Note: the PDK is modified. The flow below ran on IHP SG13G2 with a modified .lib file, in which the cells' delays, pin capacitances and power were randomly rescaled. The results are therefore not those of the original IHP SG13G2. The other PDK files (.lef, .gds, wire RC) are unchanged.

**src/rtl/mips_pkg.sv**
```systemverilog
// Shared definitions for the P5 pipelined MIPS core: reset/memory defaults,
// the canonical NOP encoding and the IF/ID pipeline register layout.
package mips_pkg;

   localparam logic [31:0] RESET_PC_DEFAULT = 32'h0000_3000;
   localparam int          IM_WORDS_DEFAULT = 1024;
   localparam logic [31:0] INSTR_NOP        = 32'h0000_0000;

   // One IF/ID pipeline register entry as seen by the decode stage.
   typedef struct packed {
      logic [31:0] instr;
      logic [31:0] pc;
      logic [31:0] pc8;
      logic        valid;
      logic        fetch_err;
   } if_id_t;

endpackage

```
**src/rtl/if_id_reg.sv**
```systemverilog
// IF/ID pipeline register. Priority: reset > clear (bubble) > stall (hold) > load.
// A clear always wins over a stall so a squashed slot never lingers in decode.
module if_id_reg
   import mips_pkg::*;
(
   input  logic        clk,
   input  logic        srst,
   input  logic        stall,
   input  logic        clr,
   input  logic [31:0] pc_in,
   input  logic [31:0] instr_in,
   input  logic        fetch_err_in,
   output if_id_t      if_id
);

   if_id_t if_id_reg_q;
   if_id_t if_id_next;

   // Select the next IF/ID contents from clear / stall / load requests.
   always_comb begin
      if_id_next = if_id_reg_q;
      if (clr) begin
         if_id_next.instr     = INSTR_NOP;
         if_id_next.pc        = pc_in;
         if_id_next.pc8       = pc_in + 32'd8;
         if_id_next.valid     = 1'b0;
         if_id_next.fetch_err = 1'b0;
      end else if (!stall) begin
         if_id_next.instr     = instr_in;
         if_id_next.pc        = pc_in;
         if_id_next.pc8       = pc_in + 32'd8;
         if_id_next.valid     = 1'b1;
         if_id_next.fetch_err = fetch_err_in;
      end
   end

   // Register the entry; synchronous reset clears every field.
   always_ff @(posedge clk) begin
      if (srst) begin
         if_id_reg_q <= '0;
      end else begin
         if_id_reg_q <= if_id_next;
      end
   end

   assign if_id = if_id_reg_q;

endmodule

```
**src/rtl/fetch_unit.sv**
```systemverilog
// Instruction-fetch stage: owns the PC, drives the instruction memory address
// and captures the returned word into the IF/ID register.
// Optional build macro FETCH_RANGE_CHECK_EN: when defined, fetches outside the
// instruction memory window [RESET_PC, RESET_PC + 4*IM_WORDS) become flagged
// NOPs; otherwise the fetched word passes through and fetch_err_d stays 0.
module fetch_unit
   import mips_pkg::*;
#(
   parameter logic [31:0] RESET_PC = RESET_PC_DEFAULT,
   parameter int          IM_WORDS = IM_WORDS_DEFAULT
)(
   input  logic        clk,
   input  logic        reset,
   input  logic        stall,
   input  logic        redirect,
   input  logic [31:0] redirect_pc,
   input  logic        clr_d,
   output logic [31:0] pc_f,
   input  logic [31:0] instr_f,
   output logic [31:0] instr_d,
   output logic [31:0] pc_d,
   output logic [31:0] pc8_d,
   output logic        valid_d,
   output logic        fetch_err_d
);

   // Window bounds carried at 33 bits so a window touching 2^32 cannot wrap.
   localparam logic [32:0] WINDOW_LO = {1'b0, RESET_PC};
   localparam logic [32:0] WINDOW_HI = WINDOW_LO + (33'(IM_WORDS) << 2);

   logic [31:0] pc_reg;
   logic [31:0] pc_next;
   logic [31:0] fetch_instr;
   logic        fetch_err;
   if_id_t      if_id;

   // Next-PC mux: a stall also swallows any redirect; the branch unit
   // reasserts it once the stall clears. Targets are forced word-aligned.
   always_comb begin
      pc_next = pc_reg + 32'd4;
      if (stall) begin
         pc_next = pc_reg;
      end else if (redirect) begin
         pc_next = {redirect_pc[31:2], 2'b00};
      end
   end

   // PC register with synchronous reset to the first fetch address.
   always_ff @(posedge clk) begin
      if (reset) begin
         pc_reg <= RESET_PC;
      end else begin
         pc_reg <= pc_next;
      end
   end

`ifdef FETCH_RANGE_CHECK_EN
   logic in_window;

   // Out-of-window fetches are turned into flagged NOPs.
   always_comb begin
      in_window   = ({1'b0, pc_reg} >= WINDOW_LO) && ({1'b0, pc_reg} < WINDOW_HI);
      fetch_instr = in_window ? instr_f : INSTR_NOP;
      fetch_err   = !in_window;
   end
`else
   logic unused_window_cfg;

   // Without range checking the fetched word is passed through untouched.
   always_comb begin
      fetch_instr = instr_f;
      fetch_err   = 1'b0;
   end

   assign unused_window_cfg = ^{WINDOW_LO, WINDOW_HI};
`endif

   logic unused_redirect_bits;
   assign unused_redirect_bits = ^redirect_pc[1:0];

   if_id_reg u_if_id_reg (
      .clk          (clk),
      .srst         (reset),
      .stall        (stall),
      .clr          (clr_d),
      .pc_in        (pc_reg),
      .instr_in     (fetch_instr),
      .fetch_err_in (fetch_err),
      .if_id        (if_id)
   );

   assign pc_f        = pc_reg;
   assign instr_d     = if_id.instr;
   assign pc_d        = if_id.pc;
   assign pc8_d       = if_id.pc8;
   assign valid_d     = if_id.valid;
   assign fetch_err_d = if_id.fetch_err;

endmodule

```
**config.mk**
```make
export PLATFORM = ihp-sg13g2
export DESIGN_NAME = fetch_unit
export DESIGN_NICKNAME = d
export VERILOG_FILES = /design/src/rtl/mips_pkg.sv /design/src/rtl/if_id_reg.sv /design/src/rtl/fetch_unit.sv
export SDC_FILE = /design/constraint.sdc
export NUM_CORES = 1
export LEC_CHECK = 0
export ABC_AREA = 1
export BUFFER_PORTS_ARGS = -buffer_cell sg13g2_buf_2
export CAP_MARGIN = 5
export CORE_ASPECT_RATIO = 1.1
export CORE_MARGIN = 20
export CORE_UTILIZATION = 58
export DETAILED_ROUTE_END_ITERATION = 10
export LIB_FILES = /design/modified/sg13g2_stdcell_typ_1p20V_25C.lib
export PLACE_DENSITY = 0.86
export SYNTH_ARGS = -nofsm -noshare
export SYNTH_HDL_FRONTEND = slang
export SYNTH_SLANG_ARGS = --single-unit
export TNS_END_PERCENT = 5
```
**constraint.sdc**
```tcl
create_clock -name clk -period 1.9 [get_ports clk]
set_input_delay 0.095 -clock clk [delete_from_list [all_inputs] [get_ports clk]]
set_output_delay 0.095 -clock clk [all_outputs]
set_load 0.01 [all_outputs]
```
**ihp-sg13g2_excerpts/config.mk**
```make
# From ihp-sg13g2/config.mk (excerpt)
# A value set with ?= is a default, which the design's own settings replace.
export DONT_USE_CELLS += \
sg13g2_lgcp_1 \
sg13g2_sighold \
sg13g2_slgcp_1 \
sg13g2_dfrbp_2
export IO_PLACER_V ?= Metal2
export IO_PLACER_H ?= Metal3
export CORE_MARGIN ?= 17.5
export PLACE_DENSITY ?= 0.65
export MIN_ROUTING_LAYER    ?= Metal2
export MAX_ROUTING_LAYER    ?= Metal5
```
**ihp-sg13g2_excerpts/tech.lef**
```lef
# From ihp-sg13g2/lef/sg13g2_tech.lef (excerpt)
LAYER Metal2
  TYPE ROUTING ;
  DIRECTION VERTICAL ;
  PITCH 0.48 ;
  WIDTH 0.20 ;
END Metal2
LAYER Metal3
  TYPE ROUTING ;
  DIRECTION HORIZONTAL ;
  PITCH 0.42 ;
  WIDTH 0.20 ;
END Metal3
LAYER Metal4
  TYPE ROUTING ;
  DIRECTION VERTICAL ;
  PITCH 0.48 ;
  WIDTH 0.20 ;
END Metal4
LAYER Metal5
  TYPE ROUTING ;
  DIRECTION HORIZONTAL ;
  PITCH 0.42 ;
  WIDTH 0.20 ;
END Metal5
# From ihp-sg13g2/lef/sg13g2_stdcell.lef (excerpt)
SITE CoreSite
  CLASS CORE ;
  SIZE 0.48 BY 3.78 ;
END CoreSite
```
**ihp-sg13g2_excerpts/setRC.tcl**
```tcl
# From ihp-sg13g2/setRC.tcl (excerpt)
# kohm/um and pF/um, for estimates until the routed wires are extracted.
set_layer_rc -layer Metal2 -resistance 2.53519E-03 -capacitance 1.69121E-04
set_layer_rc -layer Metal3 -resistance 1.54329E-03 -capacitance 1.82832E-04
set_layer_rc -layer Metal4 -resistance 6.31424E-04 -capacitance 1.66454E-04
set_layer_rc -layer Metal5 -resistance 6.84051E-04 -capacitance 8.57431E-05
set_wire_rc -signal -resistance 2.07259E-03 -capacitance 1.73072E-04
set_wire_rc -clock -resistance 2.48603E-03 -capacitance 1.44812E-04
```
**ihp-sg13g2_excerpts/modified/cells.lib**
```liberty
/* modified .lib: these are not the original PDK's values */
/* An excerpt, not the whole library; the values are the modified ones that the flow read. Cells:
   for some kinds of gate, the type with the most total area after synthesis of run 1. It also
   covers part of the worst setup path after synthesis of run 1. Delay tables are given for some
   arcs of that path, cut to the rows and columns near its slews and loads. Further tables are
   examples, with their first few index points only. Everything else is left out. */
/* /design/modified/sg13g2_stdcell_typ_1p20V_25C.lib (modified) */
library (sg13g2_stdcell_typ_1p20V_25C) {
  delay_model : table_lookup;
  capacitive_load_unit (1,pf);
  leakage_power_unit : "1pW";
  time_unit : "1ns";
  voltage_unit : "1V";
  nom_voltage : 1.2;
  power_lut_template (POWER_7x7ds1) {
    variable_1 : input_transition_time;
    variable_2 : total_output_net_capacitance;
  }
  lu_table_template (TIMING_DELAY_7x7ds1) {
    variable_1 : input_net_transition;
    variable_2 : total_output_net_capacitance;
  }
  power_lut_template (passive_POWER_7x1ds1) {
    variable_1 : input_transition_time;
  }
  cell (sg13g2_a21oi_1) {
    area : 9.072;
    cell_leakage_power : 261.008;
    pin (Y) {
      direction : "output";
      function : "!((A1*A2)+B1)";
      max_capacitance : 0.3;
      timing () {
        related_pin : "A1";
        timing_sense : negative_unate;
        timing_type : combinational;
        cell_rise (TIMING_DELAY_7x7ds1) {
          index_1 ("0.0186, 0.0966, 0.174");
          index_2 ("0.001, 0.0234, 0.039");
          values ( \
            "0.0384664, 0.146536, 0.220364", \
            "0.0595712, 0.173153, 0.247328", \
            "0.071124, 0.195531, 0.270649" \
          );
        }
      }
      internal_power () {
        related_pin : "B1";
        rise_power (POWER_7x7ds1) {
          index_1 ("0.0186, 0.0966, 0.174");
          index_2 ("0.001, 0.0234, 0.039");
          values ( \
            "0.00233707, 0.00280336, 0.00276035", \
            "0.00227512, 0.00254401, 0.00259406", \
            "0.0024356, 0.00246423, 0.00252624" \
          );
        }
      }
    }
    pin (A1) {
      direction : "input";
      capacitance : 0.00409893;
    }
    pin (A2) {
      direction : "input";
      capacitance : 0.00414731;
    }
    pin (B1) {
      direction : "input";
      capacitance : 0.00391447;
    }
  }
  cell (sg13g2_and2_1) {
    area : 9.072;
    cell_leakage_power : 247.698;
    pin (X) {
      direction : "output";
      function : "(A*B)";
      max_capacitance : 0.3;
      timing () {
        related_pin : "A";
        timing_sense : positive_unate;
        timing_type : combinational;
        cell_rise (TIMING_DELAY_7x7ds1) {
          index_1 ("0.0186, 0.0966, 0.174");
          index_2 ("0.001, 0.0234");
          values ( \
            "0.0689494, 0.140485", \
            "0.102427, 0.174975", \
            "0.124395, 0.197803" \
          );
        }
      }
    }
    pin (A) {
      direction : "input";
      capacitance : 0.00266969;
    }
    pin (B) {
      direction : "input";
      capacitance : 0.00266293;
    }
  }
  cell (sg13g2_buf_1) {
    area : 7.2576;
    cell_leakage_power : 177.61;
    pin (X) {
      direction : "output";
      function : "A";
      max_capacitance : 0.3;
    }
    pin (A) {
      direction : "input";
      capacitance : 0.00289714;
    }
  }
  cell (sg13g2_buf_8) {
    area : 23.5872;
    pin (X) {
      direction : "output";
      function : "A";
      max_capacitance : 2.4;
      timing () {
        related_pin : "A";
        timing_sense : positive_unate;
        timing_type : combinational;
        cell_fall (TIMING_DELAY_7x7ds1) {
          index_1 ("0.0186, 0.0966");
          index_2 ("0.001, 0.1872");
          values ( \
            "0.0535847, 0.109296", \
            "0.0851683, 0.141908" \
          );
        }
      }
    }
    pin (A) {
      direction : "input";
      capacitance : 0.0109642;
    }
  }
  cell (sg13g2_dfrbpq_1) {
    area : 48.9888;
    cell_leakage_power : 755.564;
    pin (Q) {
      direction : "output";
      function : "IQ";
      max_capacitance : 0.3;
      timing () {
        related_pin : "CLK";
        timing_sense : non_unate;
        timing_type : rising_edge;
        cell_rise (TIMING_DELAY_7x7ds1) {
          index_1 ("0.0186, 0.0966");
          index_2 ("0.0234, 0.039, 0.0648");
          values ( \
            "0.13958, 0.166869, 0.212147", \
            "0.163612, 0.190974, 0.236027" \
          );
        }
      }
    }
    pin (CLK) {
      direction : "input";
      capacitance : 0.00307434;
      internal_power () {
        rise_power (passive_POWER_7x1ds1) {
          index_1 ("0.0186, 0.0966");
          values ( \
            "0.0141399, 0.0136454" \
          );
        }
      }
    }
    pin (D) {
      direction : "input";
      capacitance : 0.00157578;
    }
    pin (RESET_B) {
      direction : "input";
      capacitance : 0.00564619;
    }
    ff (IQ,IQN) {
      clear : "RESET_B'";
      clocked_on : "CLK";
      next_state : "D";
    }
  }
  cell (sg13g2_inv_1) {
    area : 5.4432;
    cell_leakage_power : 122.226;
    pin (Y) {
      direction : "output";
      function : "!(A)";
      max_capacitance : 0.3;
    }
    pin (A) {
      direction : "input";
      capacitance : 0.00341227;
    }
  }
  cell (sg13g2_inv_2) {
    area : 7.2576;
    pin (Y) {
      direction : "output";
      function : "!(A)";
      max_capacitance : 0.6;
      timing () {
        related_pin : "A";
        timing_sense : negative_unate;
        timing_type : combinational;
        cell_fall (TIMING_DELAY_7x7ds1) {
          index_1 ("0.0186, 0.0966, 0.174");
          index_2 ("0.001, 0.0468, 0.078");
          values ( \
            "0.0107277, 0.0444335, 0.0658167", \
            "0.0212152, 0.0726944, 0.0961248", \
            "0.0266366, 0.0937378, 0.121279" \
          );
        }
      }
    }
    pin (A) {
      direction : "input";
      capacitance : 0.00675311;
    }
  }
  cell (sg13g2_nand2_1) {
    area : 7.2576;
    cell_leakage_power : 119.431;
    pin (Y) {
      direction : "output";
      function : "!(A*B)";
      max_capacitance : 0.3;
    }
    pin (A) {
      direction : "input";
      capacitance : 0.00303023;
    }
    pin (B) {
      direction : "input";
      capacitance : 0.00312703;
    }
  }
  cell (sg13g2_nand2_2) {
    area : 10.8864;
    pin (Y) {
      direction : "output";
      function : "!(A*B)";
      max_capacitance : 0.6;
      timing () {
        related_pin : "B";
        timing_sense : negative_unate;
        timing_type : combinational;
        cell_fall (TIMING_DELAY_7x7ds1) {
          index_1 ("0.0186, 0.0966");
          index_2 ("0.001, 0.0468, 0.078");
          values ( \
            "0.029515, 0.117203, 0.175716", \
            "0.0504728, 0.149735, 0.208878" \
          );
        }
      }
    }
    pin (A) {
      direction : "input";
      capacitance : 0.0058712;
    }
    pin (B) {
      direction : "input";
      capacitance : 0.00599879;
    }
  }
  cell (sg13g2_nor2_1) {
    area : 7.2576;
    cell_leakage_power : 170.822;
    pin (Y) {
      direction : "output";
      function : "!(A+B)";
      max_capacitance : 0.3;
      internal_power () {
        related_pin : "B";
        rise_power (POWER_7x7ds1) {
          index_1 ("0.0186, 0.0966");
          index_2 ("0.001, 0.0234");
          values ( \
            "0.00193233, 0.00229375", \
            "0.00186016, 0.00207464" \
          );
        }
      }
    }
    pin (A) {
      direction : "input";
      capacitance : 0.00361841;
    }
    pin (B) {
      direction : "input";
      capacitance : 0.00347368;
    }
  }
  cell (sg13g2_nor3_1) {
    area : 9.072;
    pin (Y) {
      direction : "output";
      function : "!(A+B+C)";
      max_capacitance : 0.3;
      timing () {
        related_pin : "C";
        timing_sense : negative_unate;
        timing_type : combinational;
        cell_fall (TIMING_DELAY_7x7ds1) {
          index_1 ("0.0186, 0.0966, 0.174");
          index_2 ("0.001, 0.0234, 0.039");
          values ( \
            "0.0145571, 0.0447173, 0.0649723", \
            "0.0289283, 0.0728602, 0.094963", \
            "0.0364843, 0.0938101, 0.119769" \
          );
        }
      }
    }
    pin (A) {
      direction : "input";
      capacitance : 0.00358307;
    }
    pin (B) {
      direction : "input";
      capacitance : 0.00359649;
    }
    pin (C) {
      direction : "input";
      capacitance : 0.00344952;
    }
  }
  cell (sg13g2_nor3_2) {
    area : 16.3296;
    pin (Y) {
      direction : "output";
      function : "!(A+B+C)";
      max_capacitance : 0.6;
      timing () {
        related_pin : "B";
        timing_sense : negative_unate;
        timing_type : combinational;
        cell_rise (TIMING_DELAY_7x7ds1) {
          index_1 ("0.0186, 0.0966");
          index_2 ("0.001, 0.0468");
          values ( \
            "0.0394655, 0.164331", \
            "0.0544386, 0.182078" \
          );
        }
      }
    }
    pin (A) {
      direction : "input";
      capacitance : 0.00685403;
    }
    pin (B) {
      direction : "input";
      capacitance : 0.00684464;
    }
    pin (C) {
      direction : "input";
      capacitance : 0.0066305;
    }
  }
  cell (sg13g2_o21ai_1) {
    area : 9.072;
    cell_leakage_power : 231.751;
    pin (Y) {
      direction : "output";
      function : "!((A1+A2)*B1)";
      max_capacitance : 0.3;
      timing () {
        related_pin : "A1";
        timing_sense : negative_unate;
        timing_type : combinational;
        cell_rise (TIMING_DELAY_7x7ds1) {
          index_1 ("0.0186, 0.0966");
          index_2 ("0.001, 0.0234, 0.039");
          values ( \
            "0.0414417, 0.138649, 0.20521", \
            "0.0591159, 0.15874, 0.225477" \
          );
        }
      }
    }
    pin (A1) {
      direction : "input";
      capacitance : 0.00411329;
    }
    pin (A2) {
      direction : "input";
      capacitance : 0.00407553;
    }
    pin (B1) {
      direction : "input";
      capacitance : 0.00391575;
    }
  }
  cell (sg13g2_tiehi) {
    area : 7.2576;
    cell_leakage_power : 109.164;
    pin (L_HI) {
      direction : "output";
      function : "1";
    }
  }
  cell (sg13g2_xnor2_1) {
    area : 14.5152;
    cell_leakage_power : 329.156;
    pin (Y) {
      direction : "output";
      function : "!(A^B)";
      max_capacitance : 0.3;
      timing () {
        related_pin : "A";
        timing_sense : non_unate;
        timing_type : combinational;
        cell_rise (TIMING_DELAY_7x7ds1) {
          index_1 ("0.0186, 0.0966, 0.174");
          index_2 ("0.001, 0.0234, 0.039");
          values ( \
            "0.0462367, 0.158453, 0.234895", \
            "0.0696471, 0.185796, 0.262547", \
            "0.0841901, 0.209412, 0.286827" \
          );
        }
      }
    }
    pin (A) {
      direction : "input";
      capacitance : 0.00562179;
    }
    pin (B) {
      direction : "input";
      capacitance : 0.00508831;
    }
  }
}
```
Results with the modified .lib:
# Word-level counts from Yosys, hierarchy flattened
# Cells that the tools add are included.
[totals]
register_bits = 129
input_bits = 69
word_cells = 12
out_inout_bits = 130
[op_classes]
n_addsub = 2
n_eq_ne = 1
muxes = 3
n_reduce_logical = 1
[op_table]
columns = ["operator", "count"]
rows = [
  ["two-way mux 66 bit", 2],
  ["adder 32 x 3 -> 32 bit (second input constant)", 1],
  ["adder 32 x 4 -> 32 bit (second input constant)", 1],
  ["two-way mux 32 bit", 1],
  ["!= test 2 x 1 -> 1 bit (second input constant)", 1],
  ["OR reduction 2 bit", 1],
]

# Logic depth before layout (Yosys ltp)
# Gate-level depths: netlist of run 1.
[depth]
word_depth = 3
ltp_mapped = 12
ltp_nobuf = 12

# Modules after synthesis
# A second synthesis of run 1 with hierarchy kept.
[unflattened]
hier_cells = 766
hier_area_um2 = 11477.5
[modules_own_cells]
columns = ["mod", "seq_area_each_um2", "cells_each", "area_per_inst_um2", "n_inst"]
rows = [
  ["if_id_reg", 4653.9, 505, 7977.5, 1],
  ["fetch_unit", 1469.7, 261, 3499.9, 1],
]

# Least setup slack after synthesis of run 1
# Ideal clock, no wire load.
[synth_timing]
path_type = "reg-to-reg"
start = "reg pc_reg[3] (netlist: pc_f[3])"
end = "reg u_if_id_reg.if_id_reg_q, in the netlist u_if_id_reg.if_id[30]"
stages_incl_launch_ff = 13
slack_ns = 1.023
path_buffers = 1
t_arrival_ns = 0.802
setup_time_ns = 0.075
path_cell_list = "dfrbpq_1 nand2_2 nor2b_2 nand2_2 buf_8 nor2_2 inv_2 nor2_2 nand2_2 nor2_2 nor3_1 nor3_2 nor2_2"
[synth_between]
elab_chain_len = 3
[synth_rtl]
columns = ["element", "line", "rtl"]
rows = [
  ["start, declared", "fetch_unit.sv:31", "logic [31:0] pc_reg;"],
  ["start signal, assigned", "fetch_unit.sv:53", "pc_reg <= pc_next;"],
  ["adder 32 x 4 -> 32 bit (*)", "if_id_reg.sv:25, if_id_reg.sv:31", ""],
  ["two-way mux 66 bit", "if_id_reg.sv:28", "end else if (!stall) begin"],
  ["two-way mux 66 bit (*)", "if_id_reg.sv:22", "if (clr) begin"],
  ["end signal, assigned", "if_id_reg.sv:42", "if_id_reg_q <= if_id_next;"],
  ["end, declared", "if_id_reg.sv:16", "if_id_t if_id_reg_q;"],
]
# Every way passes the cells marked *; elsewhere a longest branch is shown, timed or not. The select of a mux whose other input is x is not followed.
# A chain may end at the register's enable or synchronous reset.

# Worst setup path in the final report of run 1
[layout_timing]
start = "in reset"
end = "reg u_if_id_reg.if_id_reg_q, in the netlist u_if_id_reg.if_id[80]"
[layout_between]
elab_chain_len = 1
[layout_rtl]
columns = ["element", "line", "rtl"]
rows = [
  ["start, declared", "fetch_unit.sv:13", "input logic reset,"],
  ["OR reduction 2 bit (no line)", "n/a", ""],
]
# Every way passes these cells.

# The excerpt's cells in the synthesized netlist of run 1
[synth_cells_by_type]
columns = ["lib_cell", "count", "total_area_um2"]
rows = [
  ["dfrbpq_1", 122, 5976.6],
  ["a21oi_1", 105, 952.6],
  ["nor2_1", 120, 870.9],
  ["o21ai_1", 83, 753.0],
  ["inv_1", 104, 566.1],
  ["nor3_1", 59, 535.2],
  ["buf_1", 48, 348.4],
  ["nand2_1", 32, 232.2],
  ["xnor2_1", 12, 174.2],
  ["nor3_2", 8, 130.6],
  ["nand2_2", 9, 98.0],
  ["buf_8", 3, 70.8],
  ["inv_2", 2, 14.5],
  ["and2_1", 1, 9.1],
  ["tiehi", 1, 7.3],
  ["other types (16)", 91, 961.3],
  ["all cells", 800, 11700.7],
]

# Slew, load and delay along the worst setup path after synthesis of run 1
# Ideal clock, no wire load.
[synth_path_start]
path_type = "reg-to-reg"
launch_clock_arrival_ns = 0.0000
[synth_arcs]
columns = ["lib_cell", "pins", "edges", "in_slew_ns", "fanout", "output_load_pF", "cell_delay_ns", "t_out_ns"]
rows = [
  ["dfrbpq_1", "CLK to Q", "rise to rise", 0.0000, 5, 0.0272, 0.1404, 0.1404],
  ["nand2_2", "A to Y", "rise to fall", 0.0744, 6, 0.0288, 0.0992, 0.2396],
  ["nor2b_2", "A to Y", "fall to rise", 0.0894, 5, 0.0233, 0.0746, 0.3142],
  ["nand2_2", "B to Y", "rise to fall", 0.0736, 1, 0.0108, 0.0648, 0.3789],
  ["buf_8", "A to X", "fall to fall", 0.0470, 10, 0.0463, 0.0788, 0.4577],
  ["nor2_2", "B to Y", "fall to rise", 0.0285, 7, 0.0291, 0.0734, 0.5311],
  ["inv_2", "A to Y", "rise to fall", 0.0837, 1, 0.0065, 0.0253, 0.5564],
  ["nor2_2", "B to Y", "fall to rise", 0.0170, 3, 0.0126, 0.0402, 0.5966],
  ["nand2_2", "A to Y", "rise to fall", 0.0438, 4, 0.0223, 0.0743, 0.6709],
  ["nor2_2", "B to Y", "fall to rise", 0.0740, 1, 0.0035, 0.0332, 0.7041],
  ["nor3_1", "C to Y", "rise to fall", 0.0264, 1, 0.0068, 0.0242, 0.7283],
  ["nor3_2", "B to Y", "fall to rise", 0.0248, 1, 0.0068, 0.0566, 0.7849],
  ["nor2_2", "B to Y", "rise to fall", 0.0487, 1, 0.0016, 0.0171, 0.8020],
]
[synth_capture]
t_arrival_ns = 0.8020
required_time_ns = 1.8254
slack_ns = 1.0234

Results with the modified .lib:
==> results of run 1 <==
power breakdown:
part | switching, mW | internal, mW
Combinational | 0.409 | 0.311
Sequential | 0.0903 | 4.66
Clock | 1.16 | 2.68
repair_timing:
item,CTS,global route
resized for setup,0,0
hold endpoints to repair,64,0
setup endpoints to repair,0,0
setup buffers,0,0
hold buffers,75,0
layout make-up:
| class | count | area share [%] |
|---|---|---|
| multi-input cells | 514 | 27.2 |
| repair buffers | 328 | 19.9 |
| clock buffers | 55 | 9.11 |
| inverters | 106 | 3.39 |
| flip-flops and latches | 122 | 34.9 |
| tie cells | 129 | 5.47 |
per-stage QoR:
step | cells | instance area, um2 | power, mW
finish | 1254 | 17100 | 9.32
global route | 1254 | 17100 | 9.52
CTS | 1254 | 17100 | 9.29
detailed placement | 1124 | 14300 | 5.35
global placement | 1124 | 14300 | 5.33
floorplan | 927 | 12600 | 5.09
metal layers:
| layer | track usage [%] | share of wire (%) | wire length (um) |
|---|---|---|---|
| Metal3 | 20.7 | 42 | 14900 |
| Metal5 | 0 | 0.31 | 109 |
| Metal4 | 1.07 | 7.6 | 2730 |
| Metal2 | 37.5 | 50 | 18000 |
Yosys cell counts, types with 2 or more instances:
cell,number,share of area (%)
a21oi_1,105,8.1
a221oi_1,8,0.99
a22oi_1,9,0.83
buf_1,48,3.0
buf_2,3,0.23
buf_4,2,0.25
buf_8,3,0.60
dfrbpq_1,122,51
inv_1,104,4.8
inv_2,2,0.12
nand2_1,32,2.0
nand2_2,9,0.84
nand2b_1,3,0.23
nand3_1,12,0.93
nor2_1,120,7.4
nor2_2,5,0.47
nor2b_1,37,2.9
nor2b_2,3,0.33
nor3_1,59,4.6
nor3_2,8,1.1
nor4_1,2,0.19
nor4_2,2,0.37
o21ai_1,83,6.4
xnor2_1,12,1.5
critical path, cell delays in order:
cell and delay, ns:
dlygate4sd3_1 0.31, buf_2 0.07, buf_1 0.14, nor2_1 0.23, buf_1 0.16, o21ai_1 0.04
dlygate4sd3_1 0.32, a21oi_1 0.07, dlygate4sd3_1 0.33
cells by family (layout without fill, tap and decap cells):
family / count (synthesis) / count (layout) / share of synthesized area [%]
buf+inv: 162 / 489 / 9.02
simple gates: 295 / 295 / 21.6
compound gates: 207 / 207 / 16.6
other cells: 2 / 129 / 0.124
xor+xnor: 12 / 12 / 1.49
flops: 122 / 122 / 51.1
worst paths after layout:
| kind | cells after the start | slack [ns] | end | startpoint |
|---|---|---|---|---|
| min | 4 | 0.02 | pc_f[21] | redirect_pc[21] |
| min reg2reg | 2 | 0.19 | u_if_id_reg.if_id[44] | u_if_id_reg.if_id[44] |
| max reg2reg | 10 | 0.56 | pc_f[19] | pc_f[3] |
| max | 9 | 0.39 | u_if_id_reg.if_id[80] | reset |
==> run metrics, run 1 <==
status=finished with violations; failing checks=fanout limit; relative slew slack=between 80% and 90%; worst slew pin tran=0.259 ns; Sequential cell area=5980 um2; Critical Path End Type=register; post-synth cell types=31; final hold vios=0; tap cells=0; largest fanout on the critical path=8; Die Width=approximately 180 um; cts bufs inserted=49; global placement routability congestion=around 0.60; Die Area=33200 um2; Seq/Total Area, Yosys=51.1%; most common cell after layout, fill and taps aside=buf_2; clk root buf=buf_8; prevailing post-synth register cell=dfrbpq_1; Max VDD drop=5320 uV; Avg Inst Size Synth=14.6 um2; Worst-path clk slew=0.02 ns; critical path arrival=1.76 ns; DRT Pass-1 Iters=5; Post-Syn Area=11700 um2; Routed WL=35700 um; YS warnings=1; CTS H-tree lvls=5; Max Root-Sink Buffers=3; number of remaining DRC errors=0; crit share post-route=between 70% and 80%; Finished Core Util=around nine tenths; most frequent cells in the layout=195 x buf_2, 122 x dfrbpq_1, 122 x tiehi; Place WS=0.744 ns; P_leak=520 nW; P&R area growth vs syn=46.2%; final worst slack=0.395 ns; grt ovf=0; # diodes=0; Multi-input gate area=between 4000 and 5000 um2; fmax=between 600 and 700 MHz; global-route wire length before repair=53000 um; max-cap violation count=0; fraction of layout cells with a size suffix above 1=21.9%; I/O Buffers=189; total track usage=14.3%; final antenna-violating net count=0; Die Y=around 190 um; row count=38; FILL cells=607; largest net degree at the start of global routing=17; Crit Path Class=input pin to register; crit path time final=1.51 ns; CTS tree=built; Slew Viols, Final=0; #FFs+latches synth=122; Worst-Skew Late Latency=0.34 ns; HP Class=input pin to register; Critical Path RT=2.16 ns; routed len/inst=28.5 um; vias per cell=approximately 5.9; worst hold margin=0.0201 ns; final setup vio count=0; clock sink total=roughly 120; max reg flops=92; Startpoint Class=input pin; routed vias=between 7000 and 8000; setup_tns=0 ns; Pwr Density=545 nW/um2; Mapped Cells=800; max-fanout violation count=1; Ports=199; vias in the first global route=7221; Core Footprint=19400 um2; 1st-iter DRT viols=553; NumNets Final=around 1300; Layout Skew=0.0103 ns; initial antenna violation count=0; unrepaired setup endpoints after global routing=false; Initial Util=roughly three fifths; hpwl dp=22700 um
(Power assumes the default switching activity.)
==> run 2, diff against run 1 <==
--- a/config.mk
+++ b/config.mk
@@ -10,10 +10,10 @@
 export CAP_MARGIN = 5
 export CORE_ASPECT_RATIO = 1.1
 export CORE_MARGIN = 20
-export CORE_UTILIZATION = 58
+export CORE_UTILIZATION = 53
 export DETAILED_ROUTE_END_ITERATION = 10
 export LIB_FILES = /design/modified/sg13g2_stdcell_typ_1p20V_25C.lib
-export PLACE_DENSITY = 0.86
+export PLACE_DENSITY = 0.8
 export SYNTH_ARGS = -nofsm -noshare
 export SYNTH_HDL_FRONTEND = slang
 export SYNTH_SLANG_ARGS = --single-unit
==> constraint.sdc (replaced) <==
create_clock -name clk -period 1.42 [get_ports clk]
set_input_delay 0.071 -clock clk [delete_from_list [all_inputs] [get_ports clk]]
set_output_delay 0.071 -clock clk [all_outputs]
set_load 0.01 [all_outputs]
Results with the modified .lib:
==> run 2 against run 1 <==
  * The flow still finishes with violations (fanout limit)
  * Global-route usage is 2.3 points lower
  * Via count shrank 7.1%
  * Non-clock buffer count grew 3
  * Critical endpoint is now pc_f[19]
  * Highest routed layer unchanged
  * Utilization shrank 7.7 points
==> run metrics, run 2 (same netlist as run 1, synthesis figures left out) <==
crit path time final=1.33 ns; tap cells=0; Core Footprint=about 21000 um2; Hold Crit Start=redirect; Die Width=182 um; Startpoint Class=register; Die Area=35600 um2; final hold vios=0; failing checks=fanout limit; RR Startpoint=pc_f[3]; Worst-path clk slew=approximately 0.02 ns; final antenna-violating net count=0; Multi-input gate area=approximately 4700 um2; GR Util Metal4=less than 1%; CTS H-tree lvls=5; Routed WL=32200 um; P&R area growth vs syn=46.9%; grt Metal3 use=19.0%; Die Y=between 150 and 200 um; Finished Core Util=between 80% and 90%; fmax=750 MHz; HP Class=input pin to register; NumNets Final=1322; total track usage=12.0%; row count=40; Critical R2R Capture=pc_f[19]; worst hold margin=0.0352 ns; fraction of layout cells with a size suffix above 1=22.8%; 1st-iter DRT viols=between 400 and 500; Critical Path RT=1.69 ns; I/O Buffers=189; CTS tree=built; cell area after layout=17200 um2; most common cell after layout, fill and taps aside=buf_2; hpwl dp=22400 um; vias in the first global route=6929; most frequent cells in the layout=205 x buf_2, 122 x dfrbpq_1, 122 x tiehi; clock sink total=122; cts bufs inserted=49; crit share post-route=93.9%; dpl cell area=14400 um2; worst slew pin tran=0.339 ns; DRT Pass-1 Iters=5; Pwr Density=roughly 720 nW/um2; largest fanout on the critical path=6; Max Root-Sink Buffers=3; Critical Path End Type=register; routed len/inst=25.6 um; grt ovf=0; max reg flops=92; total chip power=12.4 mW; Initial Util=between 50% and 60%; placed insts=about 1100; initial antenna violation count=0; largest net degree at the start of global routing=17; Post-CTS Setup Bufs=0; Worst Reg-to-Reg Cells=10; clk root buf=buf_8; Min-Delay Endpoint=pc_f[18]; vias per cell=~5.5; max-cap violation count=0; status=finished with violations; r2r setup slk=0.09 ns; Sequential cell area=5980 um2; max-fanout violation count=1; FILL cells=856; grt Metal2 use=30.2%; Ports=199; final worst slack=approximately 0.087 ns; Place WS=0.340 ns; unrepaired setup endpoints after global routing=false; gr busiest metal=Metal2; global-route wire length before repair=48800 um; final setup vio count=0; # diodes=0; P_leak=around 700 nW; Max VDD drop=8260 uV; global placement routability congestion=0.602; relative slew slack=between 80% and 90%; Crit Path Class=register to register; routed vias=~6900; Worst-Skew Late Latency=0.34 ns; number of remaining DRC errors=0; Layout Skew=between 0.015 and 0.02 ns; # resized after CTS=0; critical path arrival=1.60 ns; setup_tns=0 ns; Slew Viols, Final=0; hold path depth=4; final std cells w/o fill=roughly 1300
run 2: cell type report:
type                    count  area share, %
flip-flops and latches    122           34.8
multi-input cells         514           27.1
repair buffers            331           20.3
clock buffers              55           9.07
tie cells                 129           5.45
inverters                 106           3.38
run 2: worst max path at each step:
stage | startpoint | endpoint | slack, ns | depth (start not counted)
floorplan | pc_f[3] | u_if_id_reg.if_id[30] | 0.54 | 12
global placement | pc_f[3] | pc_f[30] | 0.36 | 10
detailed placement | pc_f[3] | u_if_id_reg.if_id[31] | 0.34 | 10
CTS | pc_f[9] | pc_f[19] | 0.16 | 10
global route | pc_f[3] | pc_f[19] | 0.01 | 10
finish | pc_f[3] | pc_f[19] | 0.09 | 10
run 2: critical path: stages (launching register included):
cell and delay (ns):
dfrbpq_1 0.16, nand2_2 0.13, nor2b_2 0.09, nand2_2 0.12, nor3_2 0.13, nand2_1 0.08
xnor2_1 0.12, nor2_1 0.04, nor3_1 0.06, dlygate4sd3_1 0.33, nor2_1 0.02
run 2: what timing repair did:
item,in CTS,in global routing
endpoints found under the setup margin,0,0
hold buffers,78,0
hold endpoints to repair,64,0
run 2: per-layer routing:
metal	wire length, um	vias to the layer above
Metal3	14400	224
Metal5	16	-
Metal1	-	3501
Metal2	16500	3137
Metal4	1350	2
run 2: where the power goes:
part           internal (mW)  switching (mW)  total [mW]
registers               6.24           0.117        6.36
clock network           3.59            1.54        5.13
logic                  0.430           0.518       0.949
==> run 3, diff against run 2 <==
--- a/config.mk
+++ b/config.mk
@@ -6,14 +6,14 @@
 export NUM_CORES = 1
 export LEC_CHECK = 0
 export ABC_AREA = 1
-export BUFFER_PORTS_ARGS = -buffer_cell sg13g2_buf_2
 export CAP_MARGIN = 5
 export CORE_ASPECT_RATIO = 1.1
 export CORE_MARGIN = 20
-export CORE_UTILIZATION = 53
+export CORE_UTILIZATION = 59
 export DETAILED_ROUTE_END_ITERATION = 10
+export DONT_BUFFER_PORTS = 1
 export LIB_FILES = /design/modified/sg13g2_stdcell_typ_1p20V_25C.lib
-export PLACE_DENSITY = 0.8
+export PLACE_DENSITY = 0.76
 export SYNTH_ARGS = -nofsm -noshare
 export SYNTH_HDL_FRONTEND = slang
 export SYNTH_SLANG_ARGS = --single-unit
Results with the modified .lib:
==> run 3 against run 2 <==
  * Global-route usage is 0.081 points higher
  * Largest power group unchanged
  * Register-to-register slack worse by 0.03 ns
  * Wire length decreased by 3.8%
  * The flow still finishes with violations (fanout limit)
  * Sequential cell count unchanged
  * Cell count is 14% lower
  * Hold slack improved by 0.015 ns
  * Via count is 5.9% lower
  * Die area is 8.1% lower
  * Largest cell class unchanged
  * Clock skew fell by 0.0092 ns
  * Cell area down 9.1%
  * Setup slack worse by 0.030 ns
==> run metrics, run 3 (same netlist as run 1, synthesis figures left out) <==
CP delay by family, top=simple AND/OR/NAND/NOR gates; routed len/inst=28.5 um; max-fanout violation count=1; Layout Skew=around 0.0074 ns; clock sink total=between 100 and 150; Die Width=174 um; I/O Buffers=0; routed vias=6460; Worst-path clk slew=0.02 ns; P_leak=639 nW; critical path arrival=1.63 ns; total track usage=12.1%; status=finished with violations; fraction of layout cells with a size suffix above 1=8.20%; Initial Util=60.8%; 1st-iter DRT viols=592; global placement routability congestion=roughly 0.6; Startpoint Class=register; relative slew slack=87.4%; grt ovf=0; max incr delay on CP=just over 0.3 ns; crit share post-route=96.0%; final antenna-violating net count=0; Pwr Density=782 nW/um2; Bufs and invs on worst path=2; NumNets Final=between 1000 and 1500; crit path cell chain=nand2_2 > nor2b_2 > nand2_2 > buf_1 > nor3_2 > nand2_2 > nor4_1 > nor3_2 > nor2b_2 > nor2b_2 > dlygate4sd3_1; final worst slack=around 0.057 ns; # diodes=0; failing checks=fanout limit; r2r setup slk=between 0.05 and 0.06 ns; Die Area=32700 um2; max reg flops=92; max-cap violation count=0; CP max stage cell=dlygate4sd3_1; CTS tree=built; tap cells=0; most frequent cells in the layout=122 x dfrbpq_1, 122 x tiehi, 120 x nor2_1; Sequential cell area=5980 um2; Ports=199; Die Y=188 um; Core Footprint=between 15000 and 20000 um2; DRT Pass-1 Iters=4; Finished Core Util=between 80% and 90%; Worst-Skew Late Latency=0.34 ns; largest net degree at the start of global routing=56; worst slew pin tran=0.316 ns; Slew Viols, Final=0; CTS H-tree lvls=5; Crit Path Class=register to register; fmax=733 MHz; Routed WL=31000 um; final setup vio count=0; Critical Path RT=roughly 1.7 ns; Multi-input gate area=approximately 4700 um2; total chip power=12.2 mW; number of remaining DRC errors=0; hpwl dp=20900 um; Max Root-Sink Buffers=3; HP Class=input pin to register; largest fanout on the critical path=6; row count=38; initial antenna violation count=0; final hold vios=0; global-route wire length before repair=~45000 um; vias per cell=slightly below 6; Max VDD drop=20000 uV; FILL cells=just under 700; clk root buf=buf_8; Critical Path End Type=register; Place WS=0.298 ns; cts bufs inserted=49; P&R area growth vs syn=33.6%; vias in the first global route=6133; crit path time final=1.36 ns
run 3: cell types whose count changed in the layout (fill, tap and decap cells not counted):
cell,previous run,this run
buf_1,52,76
buf_2,205,7
buf_4,2,0
dlygate4sd3_1,78,83
nand2_1,32,30
nand2_2,9,11
run 3: area by class of cell:
class / instances / share of cell area, %
repair buffers: 160 / 12.3
multi-input cells: 514 / 29.8
inverters: 106 / 3.71
tie cells: 129 / 5.99
flip-flops and latches: 122 / 38.2
clock buffers: 55 / 9.97
run 3: final timing paths:
path | cells past startpoint | end | start
setup / recovery | 11 | pc_f[27] | pc_f[3]
hold / removal | 5 | u_if_id_reg.if_id[25] | clr_d
setup reg to reg | 11 | pc_f[27] | pc_f[3]
hold reg to reg | 2 | u_if_id_reg.if_id[45] | u_if_id_reg.if_id[45]
run 3: power breakdown:
part,internal (mW),switching (mW),total (mW)
logic,0.287,0.401,0.688
clock network,3.59,1.51,5.10
registers,6.24,0.184,6.43
total,10.1,2.10,12.2
run 3: layer usage:
metal | global-route usage [%] | up-vias | wire (um)
Metal1 | - | 3161 | -
Metal2 | 30.1 | 2966 | 14900
Metal3 | 19.3 | 331 | 14100
Metal4 | 0.314 | 2 | 2000
Metal5 | 0 | - | 3
run 3: what timing repair did:
item                                   in CTS  in global routing
hold buffers                               83                  0
setup endpoints to repair                   0                  3
gates resized for setup                     0                  3
setup buffers                               0                  8
endpoints found under the hold margin     107                  0
run 3: worst register-to-register path: cells and delay by family (launching register included):
kind          cells  stage delay (ns)
flops             1             0.17
simple gates      9             0.73
buf+inv           2             0.40
run 3: through the flow:
step | cell area (um2) | TNS [ns] | hold WS, ns | std cells
2_1_floorplan | 12600 | 0 | 0.141 | 927
3_3_place_gp | 12500 | 0 | 0.143 | 914
3_5_place_dp | 12500 | 0 | 0.147 | 914
4_1_cts | 15400 | 0 | 0.00353 | 1052
5_1_grt | 15600 | -0.00311 | 0.0544 | 1086
6_report | 15600 | 0 | 0.0499 | 1086
